## config.mk

```make
export PLATFORM = asap7
export DESIGN_NAME = y_drop_controller
export DESIGN_NICKNAME = d
export VERILOG_FILES = /design/src/rtl/y_drop_controller.sv
export SDC_FILE = /design/constraint.sdc
export NUM_CORES = 1
export LEC_CHECK = 0
export BUFFER_PORTS_ARGS = -buffer_cell BUFx2_ASAP7_75t_R
export CAP_MARGIN = 20
export CORE_ASPECT_RATIO = 2
export CORE_MARGIN = 2
export CORE_UTILIZATION = 30
export CORNER = BC
export DETAILED_ROUTE_END_ITERATION = 16
export PLACE_DENSITY = 0.55
export SLEW_MARGIN = 20
export SYNTH_ARGS = -nofsm -noshare
export SYNTH_HDL_FRONTEND = slang
export SYNTH_SLANG_ARGS = --single-unit
```

## constraint.sdc

```tcl
# times in ps, capacitances in fF
create_clock -name clk -period 320 [get_ports clk]
set_input_delay 64 -clock clk [delete_from_list [all_inputs] [get_ports clk]]
set_output_delay 64 -clock clk [all_outputs]
set_load 2 [all_outputs]
```

## src/rtl/y_drop_controller.sv

```systemverilog
// Vertical-position engine for the falling tower block: auto-drop, landing, floor tracking, full flag.
// Optional accelerated drop is enabled by defining Y_FAST_DROP_EN (adds the fast_drop_i port).
//   state      | meaning
//   ST_IDLE    | waiting for start/load
//   ST_FALLING | block moving down one STEP per tick
//   ST_FULL    | tower reached the top, frozen until reset
module y_drop_controller #(
  parameter int Y_W      = 7,
  parameter int Y_INIT   = 104,
  parameter int Y_TOP    = 0,
  parameter int BLOCK_H  = 16,
  parameter int STEP     = 1,
  parameter int TICK_DIV = 833333
) (
  input  logic           clk,
  input  logic           resetn,
  input  logic           start_i,
  input  logic           load_i,
  input  logic [Y_W-1:0] new_y_i,
`ifdef Y_FAST_DROP_EN
  input  logic           fast_drop_i,
`endif
  output logic [Y_W-1:0] curr_y_o,
  output logic [Y_W-1:0] floor_y_o,
  output logic           falling_o,
  output logic           landed_o,
  output logic           full_o
);

  localparam logic [1:0] ST_IDLE    = 2'd0;
  localparam logic [1:0] ST_FALLING = 2'd1;
  localparam logic [1:0] ST_FULL    = 2'd2;

  localparam int CNT_W    = (TICK_DIV > 1) ? $clog2(TICK_DIV) : 1;
  localparam int FAST_DIV = ((TICK_DIV / 4) >= 1) ? (TICK_DIV / 4) : 1;

  // Two guard bits: one for carry on curr_y+STEP, one sign bit for target-BLOCK_H.
  localparam int W = Y_W + 2;
  localparam logic signed [W-1:0] BLOCK_H_S = W'(BLOCK_H);
  localparam logic signed [W-1:0] STEP_S    = W'(STEP);
  localparam logic signed [W-1:0] Y_TOP_S   = W'(Y_TOP);

  logic [1:0]       state_q, state_d;
  logic [CNT_W-1:0] cnt_q, cnt_d;
  logic [CNT_W-1:0] period_m1;
  logic [Y_W-1:0]   curr_q, curr_d;
  logic [Y_W-1:0]   floor_q, floor_d;
  logic             falling_q;
  logic             landed_q, landed_d;
  logic             full_q, full_d;
  logic             tick;

  logic signed [W-1:0] target_s;
  logic signed [W-1:0] next_y_s;
  logic signed [W-1:0] above_s;
  logic signed [W-1:0] new_y_s;

`ifdef Y_FAST_DROP_EN
  assign period_m1 = fast_drop_i ? CNT_W'(FAST_DIV - 1) : CNT_W'(TICK_DIV - 1);
`else
  assign period_m1 = CNT_W'(TICK_DIV - 1);
`endif

  // >= rather than == so a shortened period mid-count fires on the next edge.
  assign tick = (cnt_q >= period_m1);

  assign target_s = $signed({2'b00, floor_q}) - BLOCK_H_S;
  assign next_y_s = $signed({2'b00, curr_q}) + STEP_S;
  assign above_s  = target_s - BLOCK_H_S;
  assign new_y_s  = $signed({2'b00, new_y_i});

  always_comb begin
    state_d  = state_q;
    cnt_d    = cnt_q;
    curr_d   = curr_q;
    floor_d  = floor_q;
    landed_d = 1'b0;
    full_d   = full_q;

    case (state_q)
      ST_IDLE: begin
        if (start_i) begin
          curr_d  = Y_W'(Y_TOP);
          cnt_d   = '0;
          state_d = ST_FALLING;
        end else if (load_i) begin
          curr_d = (new_y_s < target_s) ? new_y_i : target_s[Y_W-1:0];
        end
      end

      ST_FALLING: begin
        if (tick) begin
          cnt_d = '0;
          if (next_y_s < target_s) begin
            curr_d = next_y_s[Y_W-1:0];
          end else begin
            curr_d   = target_s[Y_W-1:0];
            floor_d  = target_s[Y_W-1:0];
            landed_d = 1'b1;
            if (above_s < Y_TOP_S) begin
              full_d  = 1'b1;
              state_d = ST_FULL;
            end else begin
              state_d = ST_IDLE;
            end
          end
        end else begin
          cnt_d = cnt_q + CNT_W'(1);
        end
      end

      ST_FULL: begin
        state_d = ST_FULL;
      end

      default: begin
        state_d = ST_IDLE;
      end
    endcase
  end

  always_ff @(posedge clk) begin
    if (!resetn) begin
      state_q   <= ST_IDLE;
      cnt_q     <= '0;
      curr_q    <= Y_W'(Y_TOP);
      floor_q   <= Y_W'(Y_INIT);
      falling_q <= 1'b0;
      landed_q  <= 1'b0;
      full_q    <= 1'b0;
    end else begin
      state_q   <= state_d;
      cnt_q     <= cnt_d;
      curr_q    <= curr_d;
      floor_q   <= floor_d;
      falling_q <= (state_d == ST_FALLING);
      landed_q  <= landed_d;
      full_q    <= full_d;
    end
  end

  assign curr_y_o  = curr_q;
  assign floor_y_o = floor_q;
  assign falling_o = falling_q;
  assign landed_o  = landed_q;
  assign full_o    = full_q;

endmodule
```

After elaboration in Yosys (flattened, before gate mapping)
Index checks and enable logic that the tools add are counted.
Widths: inputs -> output; s select.
Word-level totals
  bits in registers: 39
  logic and storage cells: 44
Operators by class
  $add $sub $neg: 4
  magnitude comparators: 4
  equal/unequal tests: 6
  multiplexer cells: 15
  bitwise logic cells: 1
  reduce and logical (&&, ||, !) cells: 7
Operator list (count)
  $mux 20: 2
  $pmux 20 s2: 1
  $mux 7: 5
  $add 20x1->20 const B: 1
  $ge 20x20->1 const B: 1
  $pmux 7 s2: 1
  $lt 9x1->1 const B: 1
  $lt 9x8->1: 1
  $reduce_and 3->1: 3
  $sub 8x6->9 const B: 1
  $add 7x1->8 const B: 1
  $lt 8x8->1: 1
  $mux 2: 4
  $sub 7x5->8 const B: 1
  $pmux 2 s3: 1
  $eq 2x1->1 const B: 2
  $ne 2x2->1 const B: 2
  $reduce_and 4->1: 1
  $ne 3x3->1 const B: 1
  $eq 2x2->1 const B: 1
  $logic_not 2->1: 1
  $reduce_and 2->1: 1
  $reduce_bool 2->1: 1
  $mux 1: 1
  $not 1->1: 1

Depth between registers and ports, before layout
Gate-level depths: netlist of run 1.
  word-level depth: 8
  depth in mapped cells: 8
  depth with buffers taken out: 7

Least setup slack after synthesis of run 1
No wires, ideal clock.
  path type: register to register
  start point: register curr_q[4] (netlist: curr_y_o[4])
  end point: register floor_q[4] (netlist: floor_y_o[4])
  library setup time: 14.9 ps
  arrival: 244.1 ps
  slack: 61.0 ps
  stages on the path, launching flop included: 8
  clock period less this slack: 259.0 ps
  cell sequence: DFFHQNx1 OR5x2 OR3x1 AND2x2 OA211x2 AOI211x1 XNOR2x2 AND2x4
On the way
  cells in the longest elaborated chain, start to end: 4
Ends and longest elaborated chain
  start, declared: line 46  | logic [Y_W-1:0] curr_q, curr_d;
  start signal, assigned: line 126  | curr_q <= Y_W'(Y_TOP);
  start signal, assigned: line 134  | curr_q <= curr_d;
  $add 7x1->8: line 68  | assign next_y_s = $signed({2'b00, curr_q}) + STEP_S;
  $lt 9x8->1: line 94  | if (next_y_s < target_s) begin
  $not 1->1 (no source line)
  $reduce_and 3->1 (no source line)
  end signal, assigned: line 127  | floor_q <= Y_W'(Y_INIT);
  end signal, assigned: line 135  | floor_q <= floor_d;
  end, declared: line 47  | logic [Y_W-1:0] floor_q, floor_d;
No other way between the ends.
A chain may end at the register's enable or synchronous reset.

Worst setup path after layout of run 1
Ends and elaborated chain as after synthesis.

==> results of run 1 <==
-- state kept, by name, summed over array words and instances, names as in the netlist --
name,cells
cnt_q,20
curr_y_o,7
floor_y_o,3
falling_o,1
full_o,1
landed_o,1
state_q,1
-- stage by stage --
stage / area, um2 / hold WS [ps]
after floorplan: 30.94 / 38.22
after detailed placement: 34.73 / 39.87
after global placement: 34.73 / 39.37
final: 35.66 / 39.99
after global routing: 35.66 / 41.54
after CTS: 35.66 / 40.12
-- Yosys cell counts (all sizes together) --
cell and instances:
DFFHQN 34, AND3 22, INV 22, OR3 18
AND2 15, AO21 15, NAND2 14, OAI21 13
BUF 12, OA211 9, OR2 9, AO32 8
OA21 6, XOR2 6, AOI21 5, AO22 4
NOR2 4, OR5 4, XNOR2 4, AOI211 3
OR4 3, AND4 2, AO211 2, AO221 2
NAND3 2, AOI221 1, MAJ 1, NOR3 1
OA22 1, TIEHI 1, TIELO 1
-- critical path: cells and delay by family (launching register included) --
kind | cells | cell delay (ps)
flip-flops | 1 | 48
XOR/XNOR | 1 | 31
AO/OA/AOI/OAI | 2 | 70
AND/OR/NAND/NOR | 4 | 111
-- worst min path at each step --
stage | cells past startpoint | endpoint | from
2_1_floorplan | 1 | cnt_q[19] | cnt_q[19]
3_3_place_gp | 1 | cnt_q[19] | cnt_q[19]
3_5_place_dp | 1 | cnt_q[19] | cnt_q[19]
4_1_cts | 1 | cnt_q[19] | cnt_q[19]
5_1_grt | 1 | cnt_q[19] | cnt_q[19]
6_report | 1 | cnt_q[19] | cnt_q[19]
-- cells by family after synthesis --
logic type,count (synthesis)
AOI/OAI and AO/OA,69
and+or+nand+nor,94
other,2
adders and majority gates,1
DFF,34
buffers and inverters,34
xor gates and xnor gates,10
-- power by group through the flow --
stage / sequential, uW / combinational (uW) / clock [uW]
3_5_place_dp: 176 / 51.8 / 0
6_report: 170 / 51.5 / 125
2_1_floorplan: 175 / 41.6 / 0
5_1_grt: 170 / 54.1 / 134
3_3_place_gp: 176 / 51.8 / 0
4_1_cts: 170 / 51.9 / 129
-- area by class of cell --
class,count,share of cell area (%)
Timing Repair Buffer,25,5.192
Multi-Input combinational cell,174,52.66
Tie cell,4,0.4906
Inverter,22,2.739
Sequential cell,34,27.80
Tap cell,104,8.504
Clock buffer,8,2.617
-- cells in the final DEF (no fill, tap or decap), types with 6 or more instances in the layout --
| cell | instances |
|---|---|
| AO32x1 | 8 |
| OR3x1 | 16 |
| AND3x1 | 22 |
| AO21x1 | 15 |
| OA211x2 | 9 |
| BUFx2 | 24 |
| NAND2x1 | 13 |
| OAI21x1 | 13 |
| XOR2x2 | 6 |
| INVx1 | 21 |
| AND2x2 | 14 |
| OR2x2 | 8 |
| OA21x2 | 6 |
| DFFHQNx1 | 34 |
-- per-layer routing --
| metal | up-vias | share of wire, % | wire, um | track usage (%) |
|---|---|---|---|---|
| M1 | 911 | - | - | - |
| M2 | 1191 | 31 | 214 | 6.463 |
| M3 | 73 | 60 | 412 | 10.08 |
| M4 | 24 | 3.7 | 25 | 0.8488 |
| M5 | 0 | 4.4 | 30 | 1.877 |
| M6 | 0 | 0 | 0 | 0 |
| M7 | - | 0 | 0 | 0 |
==> flow_summary.yaml, run 1 <==
sta:
  setup_viol: 0
  report.final.hold_viol_count: 0
  min_period_ps: 270.3
  fin_skew_ps: 2.164
  period_share_pct: 84.45
  setup_ws_ps: 49.75
  tightestPinTransition_ps: 73.52
  fmax_mhz: 3700
  fin_setup_tns_ps: 0
  grt_setup_unrepaired: "false"
  slew_headroom_pct: 77.02
  maxSlewViolCount: 0
setup_path:
  crit_path_top_delay_cell: "OR5x2"
  reg2reg_slack_ps: 50
  endpoint: "floor_y_o[4]"
  cp_cell_sequence: "OR5x2 -> OR3x1 -> AND2x2 -> OA211x2 -> AOI211x1 -> XNOR2x2 -> AND2x4"
  worstSetupStartpoint: "curr_y_o[4]"
  critPathCaptureType: "flip-flop"
  path_max_fanout: 8
  r2r_cells: 7
  start_kind: "flip-flop"
  r2r-start: "curr_y_o[4]"
  cp.required_ps: 354
  arrival_ps: 305
  critPathKind: "flip-flop to flip-flop"
  reg2reg_to: "floor_y_o[4]"
  max_stage_delay_ps: 51
grt:
  overflow: 0
  grtUsageTotal_pct: 4.053
  grt_max_degree: 26
  grt_pass1_wl_um: 1071
  grt_pass1_vias: 2146
floorplan:
  start_util_pct: 31.06
  pin_count: 28
  core_um2: 99.32
  die_y_um: 18.34
  num_rows: 52
  die_w_um: 11.17
  die-area_um2: 204.9
clocking:
  cts_tree: "done"
  cts_setup_buffers: 0
  ctsHoldBuffers: 0
  clk_latency_ps: 41
  numCtsBuffers: 5
  htreeDepth: 2
  clock_sinks: 34
  cts_resized: 0
  clk_pin_slew_ps: 16
  ctsLongestPathBuffers: 2
  clock-root-buffer: "BUFx4"
drt:
  route.vias.total: 2199
  wl_per_cell_um: 1.841
  drc_errors: 0
  drt-total-wl_um: 683
  ant_nets: 0
  vias_per_cell: 5.927
  drt-initial-drc-count: 75
  dr.pass1.iters: 3
placement:
  place.port_buffers: 23
  gp_congestion: 0.5642
  hpwl_um: 546.7
  dp_slack_ps: 47.32
  placedCellCount: 363
finish:
  diodes: 0
  fin_util_pct: 35.91
  area_growth_pct: 15.60
  multi_input_area_um2: 18.78
  final-instance-count-excl-fill: 371
  nets: 277
  drive_above_1_share_pct: 34.08
  nFillCells: 532
  seqCellArea_um2: 9.914
yosys:
  synth.top_cell.area_share_pct: 32.14
  yosys.area_share.adder_pct: 0.4253
  ys_seq_area_share_pct: 32.14
  synth_comb_area_leader: "simple AND/OR/NAND/NOR gates"
  synth-simple-area-share_pct: 28.78
  synth_area_um2: 30.85
  synth_top_area_cell: "DFFHQNx1"
  ys_ff_latch: 34
  syn_inst: 244
  yosys_warnings: 1
  syn_avg_cell_area_um2: 0.1264
  synthXorXnorAreaFrac_pct: 5.198
  ys_types: 40
  yosys-top-cells-area: "DFFHQNx1 (32%), AND3x1 (6.2%), OAI21x1 (4.9%)"
  synth-compound-area-share_pct: 26.47
pwr:
  combPwrFrac_pct: 14.9
  switching_share_pct: 25.56
  intPower_uw: 258.1
  irDropWorstVdd_v: 0.002337
  leakage_uw: 0.02125
  switchingPower_uw: 88.61
  p_per_area_mw_per_mm2: 9722
  power_uw: 346.7
  p_clk_share_pct: 36.1
  seq_power_share_pct: 49.1
outcome:
  status: "completed"
worst_hold_path:
  hold_class: "flip-flop to flip-flop"
flow_run:
  max_cap_viol_count: 0
No activity file was read; power rests on OpenSTA's default activity.
==> run 2: changes to the inputs <==
--- a/config.mk
+++ b/config.mk
@@ -12,7 +12,7 @@
 export CORE_UTILIZATION = 30
 export CORNER = BC
 export DETAILED_ROUTE_END_ITERATION = 16
-export PLACE_DENSITY = 0.55
+export PLACE_DENSITY = 0.56
 export SLEW_MARGIN = 20
 export SYNTH_ARGS = -nofsm -noshare
 export SYNTH_HDL_FRONTEND = slang
==> constraint.sdc (replaced) <==
# times in ps, capacitances in fF
create_clock -name clk -period 230 [get_ports clk]
set_input_delay 46 -clock clk [delete_from_list [all_inputs] [get_ports clk]]
set_output_delay 46 -clock clk [all_outputs]
set_load 2 [all_outputs]
==> run 2 against run 1 <==
Against the previous run: the flow now finishes with violations (negative setup slack); sequential share of layout area fell by 2.9 points; worst hold slack got worse by 7.4 ps; clock-buffer cell count did not move; first-iteration DRC count fell by 21%; critical path depth rose by 1; sequential cell count did not move; sequential power rose by 38%; wire length rose by 4.7%; global-route usage rose by 0.20 points; cell area rose by 12%; combinational power rose by 68%; via count rose by 9.8%; critical path type unchanged.
==> flow_summary.yaml, run 2 (synthesis gave the netlist of run 1 again) <==
floorplan:
  die_w_um: 11.17
  core_um2: 99.32
  die-area_um2: 204.9
  start_util_pct: 31.06
  die_y_um: 18.34
  pin_count: 28
  num_rows: 52
sta:
  hold-worst-slack_ps: 32.56
  min_period_ps: 234.0
  fin_setup_tns_ps: -14.12
  tightestPinTransition_ps: 74.93
  fin_skew_ps: 2.193
  maxSlewViolCount: 0
  setup_viol: 8
  setup_ws_ps: -4.020
  fmax_mhz: 4273
  grt_setup_unrepaired: "true"
  slew_headroom_pct: 76.58
  period_share_pct: 101.7
  report.final.hold_viol_count: 0
finish:
  diodes: 0
  drive_above_1_share_pct: 44.69
  multi_input_area_um2: 18.87
  final_cell_mix: "BUFx3 (43), DFFHQNx1 (33), BUFx2 (24)"
  seqCellArea_um2: 9.929
  area_growth_pct: 29.02
  nets: 321
  final_common_cell: "BUFx3"
  nFillCells: 521
  final_area_um2: 39.80
  largest_reg_flops: 20
  top_register: "cnt_q"
placement:
  place.port_buffers: 23
  gp_congestion: 0.6047
  place_area_um2: 38.45
  hpwl_um: 585.8
drt:
  vias_per_cell: 5.819
  route.vias.total: 2415
  drt-initial-drc-count: 59
  ant_nets: 0
  drt-total-wl_um: 715
  wl_per_cell_um: 1.723
  dr.pass1.iters: 4
  drc_errors: 0
clocking:
  clk_latency_ps: 41
  ctsLongestPathBuffers: 2
  numCtsBuffers: 5
  clock_sinks: 34
  clk_pin_slew_ps: 16
  clock-root-buffer: "BUFx4"
  htreeDepth: 2
  cts_tree: "done"
setup_path:
  start_kind: "flip-flop"
  path_max_fanout: 7
  critPathKind: "flip-flop to flip-flop"
  critPathCaptureType: "flip-flop"
  cp.required_ps: 264
  arrival_ps: 268
grt:
  grt_pass1_vias: 2348
  grt_pass1_wl_um: 1116
  grtUsageTotal_pct: 4.257
  grt_max_degree: 26
  overflow: 0
pwr:
  power_uw: 494.7
  p_per_area_mw_per_mm2: 12430
  irDropWorstVdd_v: 0.003013
  leakage_uw: 0.02763
outcome:
  status: "finished with violations"
  violations: "negative setup slack"
worst_hold_path:
  hold_class: "input pin to flip-flop"
flow_run:
  max_cap_viol_count: 0
-- run 2: cell types whose count changed in the layout (fill, tap and decap cells not counted), sizes merged --
cell,change
BUF,+44
-- run 2: final cells by class --
| type | instances | share of cell area [%] |
|---|---|---|
| multi-input cells | 174 | 47.40 |
| flip-flops and latches | 34 | 24.95 |
| clock buffers | 8 | 2.344 |
| tie cells | 4 | 0.4396 |
| well taps | 104 | 7.619 |
| inverters | 22 | 2.491 |
| repair buffers | 69 | 14.76 |
-- run 2: what timing repair did --
action                                  4_1_cts  5_1_grt
endpoints found under the setup margin        7       15
hold buffers                                  0        0
endpoints found under the hold margin         0        0
pin swaps                                    13        9
resized for setup                             0        2
setup buffers                                 2        3
-- run 2: where the power goes --
| part | total (uW) | internal [uW] | switching, uW |
|---|---|---|---|
| clock network | 174 | 97.1 | 76.7 |
| registers | 234 | 229 | 5.04 |
| logic | 86.5 | 42.0 | 44.5 |
-- run 2: per-stage QoR --
stage | worst slack (ps) | util, % | cells
after floorplan | -24.31 | - | 246
after global placement | -10.58 | 38.71 | 403
after detailed placement | -12.56 | 38.71 | 403
after CTS | -5.482 | 39.74 | 412
after global routing | -10.08 | 40.08 | 415
final | -4.020 | 40.08 | 415
-- run 2: worst max-delay path, stage by stage (launching register included) --
cell      delay (ps)
DFFHQNx1          42
OR5x2             45
OR3x1             28
AO32x1            29
NAND2x2           13
AOI211x1          21
BUFx6f            21
NAND3x1            9
OA21x2            18
-- run 2: path summary, 6_finish.rpt --
| path | slack [ps] | depth (start not counted) | end | start |
|---|---|---|---|---|
| max | -4 | 8 | floor_y_o[6] | curr_y_o[0] |
| min | 33 | 3 | curr_y_o[1] | new_y_i[1] |
| max reg2reg | -4 | 8 | floor_y_o[6] | curr_y_o[0] |
| min reg2reg | 41 | 1 | cnt_q[19] | cnt_q[19] |
-- run 2: per-layer routing --
| metal | track usage, % | wire [um] | vias up |
|---|---|---|---|
| M1 | - | - | 999 |
| M2 | 6.637 | 218 | 1306 |
| M3 | 10.77 | 430 | 81 |
| M4 | 0.7698 | 32 | 27 |
| M5 | 2.012 | 33 | 2 |
| M6 | 0 | 0 | 0 |
| M7 | 0 | 0 | - |
==> run 3: changes to the inputs <==
--- a/config.mk
+++ b/config.mk
@@ -13,6 +13,7 @@
 export CORNER = BC
 export DETAILED_ROUTE_END_ITERATION = 16
 export PLACE_DENSITY = 0.56
+export SETUP_SLACK_MARGIN = 5.0
 export SLEW_MARGIN = 20
 export SYNTH_ARGS = -nofsm -noshare
 export SYNTH_HDL_FRONTEND = slang
==> run 3 against run 2 <==
Against the previous run: largest power group unchanged; clock-buffer cell count unchanged; largest cell class unchanged; the run still ends with negative setup slack unresolved; cell count increased by 0.72%; clock power about the same.
==> flow_summary.yaml, run 3 (synthesis gave the netlist of run 1 again) <==
outcome:
  status: "finished with violations"
  violations: "negative setup slack"
clocking:
  ctsLongestPathBuffers: 2
  ctsHoldBuffers: 0
  htreeDepth: 2
  clock_sinks: 34
  clk_pin_slew_ps: 16
  numCtsBuffers: 5
  cts_tree: "done"
  clk_latency_ps: 41
  clock-root-buffer: "BUFx4"
flow_run:
  max_cap_viol_count: 0
setup_path:
  cp.required_ps: 264
  crit_path_top_delay_cell: "OR5x2"
  reg2reg_to: "floor_y_o[6]"
  arrival_ps: 270
  cp_num_buf_inv: 1
  r2r-start: "curr_y_o[1]"
  r2r_cells: 8
  cp_cell_sequence: "OR5x2 -> OR3x1 -> AO32x1 -> NAND2x2 -> AOI211x1 -> BUFx6f -> NAND3x1 -> OA21x2"
  critPathKind: "flip-flop to flip-flop"
  max_stage_delay_ps: 46
  start_kind: "flip-flop"
  critPathCaptureType: "flip-flop"
  worstSetupStartpoint: "curr_y_o[1]"
  path_max_fanout: 7
  critPathTopFamily: "simple AND/OR/NAND/NOR gates"
  reg2reg_slack_ps: -6
floorplan:
  die-area_um2: 204.9
  die_y_um: 18.34
  start_util_pct: 31.06
  num_rows: 52
  die_w_um: 11.17
  pin_count: 28
  core_um2: 99.32
drt:
  dr_wl_m4_um: 34
  dr.pass1.iters: 4
  wl_m3_um: 413
  wl_per_cell_um: 1.672
  drt-initial-drc-count: 45
  drc_errors: 0
  drt-total-wl_um: 699
  ant_nets: 0
  vias_per_cell: 5.706
  wl_m2_um: 217
  route.vias.total: 2385
sta:
  report.final.hold_viol_count: 0
  setup_viol: 11
  maxSlewViolCount: 0
  period_share_pct: 102.7
  fmax_mhz: 4235
  tightestPinTransition_ps: 73.80
  slew_headroom_pct: 76.94
  grt_setup_unrepaired: "true"
  min_period_ps: 236.1
  fin_skew_ps: 2.062
  setup_ws_ps: -6.132
finish:
  final_cell_mix: "BUFx3 (47), DFFHQNx1 (33), BUFx2 (24)"
  nets: 324
  final_area_um2: 39.99
  nFillCells: 539
  top_register: "cnt_q"
  drive_above_1_share_pct: 44.90
  diodes: 0
  largest_reg_flops: 20
  area_growth_pct: 29.63
  final_common_cell: "BUFx3"
  fin_util_pct: 40.27
placement:
  dp_slack_ps: -12.84
  place_area_um2: 38.65
  hpwl_um: 580.3
  place.port_buffers: 23
  gp_congestion: 0.6069
grt:
  grt_pass1_wl_um: 1131
  grt_use_m3_pct: 10.47
  grt_pass1_vias: 2459
  overflow: 0
  m4_usage_pct: 0.9080
  grt_max_degree: 26
  busiest_layer: "M3"
  grtUsageTotal_pct: 4.268
  grt_util_m2_pct: 6.904
pwr:
  power_uw: 492.2
  p_per_area_mw_per_mm2: 12310
  irDropWorstVdd_v: 0.002712
  leakage_uw: 0.02798
worst_hold_path:
  holdPathStages: 3
  holdPathEnd: "curr_y_o[1]"
  hp-start: "new_y_i[1]"
  hold_class: "input pin to flip-flop"
[run 3: cell count changes in the layout (fill, tap and decap cells not counted), sizes merged]
cell / previous run / this run
BUF: 77 / 80
[run 3: timing repair]
item,in CTS,in global routing
endpoints found under the setup margin,15,16
setup buffers,1,3
hold endpoints to repair,0,0
resized for setup,0,1
pin swaps,11,2
[run 3: routing by layer]
layer  vias to the layer above  part of all wire, %
M5                           0                  4.9
M3                          97                   59
M7                           -                    0
M6                           0                    0
M4                          33                  4.9
M2                        1250                   31
M1                        1005                    -
[run 3: power breakdown]
group / internal [uW] / leakage (uW) / switching [uW] / total, uW
sequential: 229 / 0.00554 / 4.90 / 234
clock: 97.1 / 0.000739 / 76.3 / 173
combinational: 40.6 / 0.0217 / 43.8 / 84.5
[run 3: stage by stage]
step / setup TNS [ps] / hold slack, ps / instances
floorplan: -115.3 / 38.22 / 246
global placement: -57.57 / 39.43 / 406
detailed placement: -77.70 / 39.69 / 406
CTS: -17.70 / 31.01 / 415
global route: -94.06 / 31.30 / 418
finish: -23.91 / 32.67 / 418
[run 3: tightest hold or removal path, delay by kind of cell]
family | cells | cell delay, ps
AO/OA/AOI/OAI | 2 | 29
buffers and inverters | 1 | 10
[run 3: cell type report]
class                      instances  area, um2  share of cell area, %
multi-input combinational        174      18.85                  47.14
sequential                        34      9.929                  24.83
timing repair buffer              72      6.080                  15.20
tap                              104      3.033                  7.583
inverter                          22     0.9914                  2.479
clock buffer                       8     0.9331                  2.333
tie                                4     0.1750                 0.4375
[run 3: worst max path at each step]
stage                         to  slack (ps)  cells after the start
finish              floor_y_o[6]          -6                      8
global route        floor_y_o[6]         -13                      8
CTS                 floor_y_o[6]          -5                      8
detailed placement  floor_y_o[6]         -13                      8
global placement    floor_y_o[6]         -11                      8
floorplan           floor_y_o[4]         -24                      7
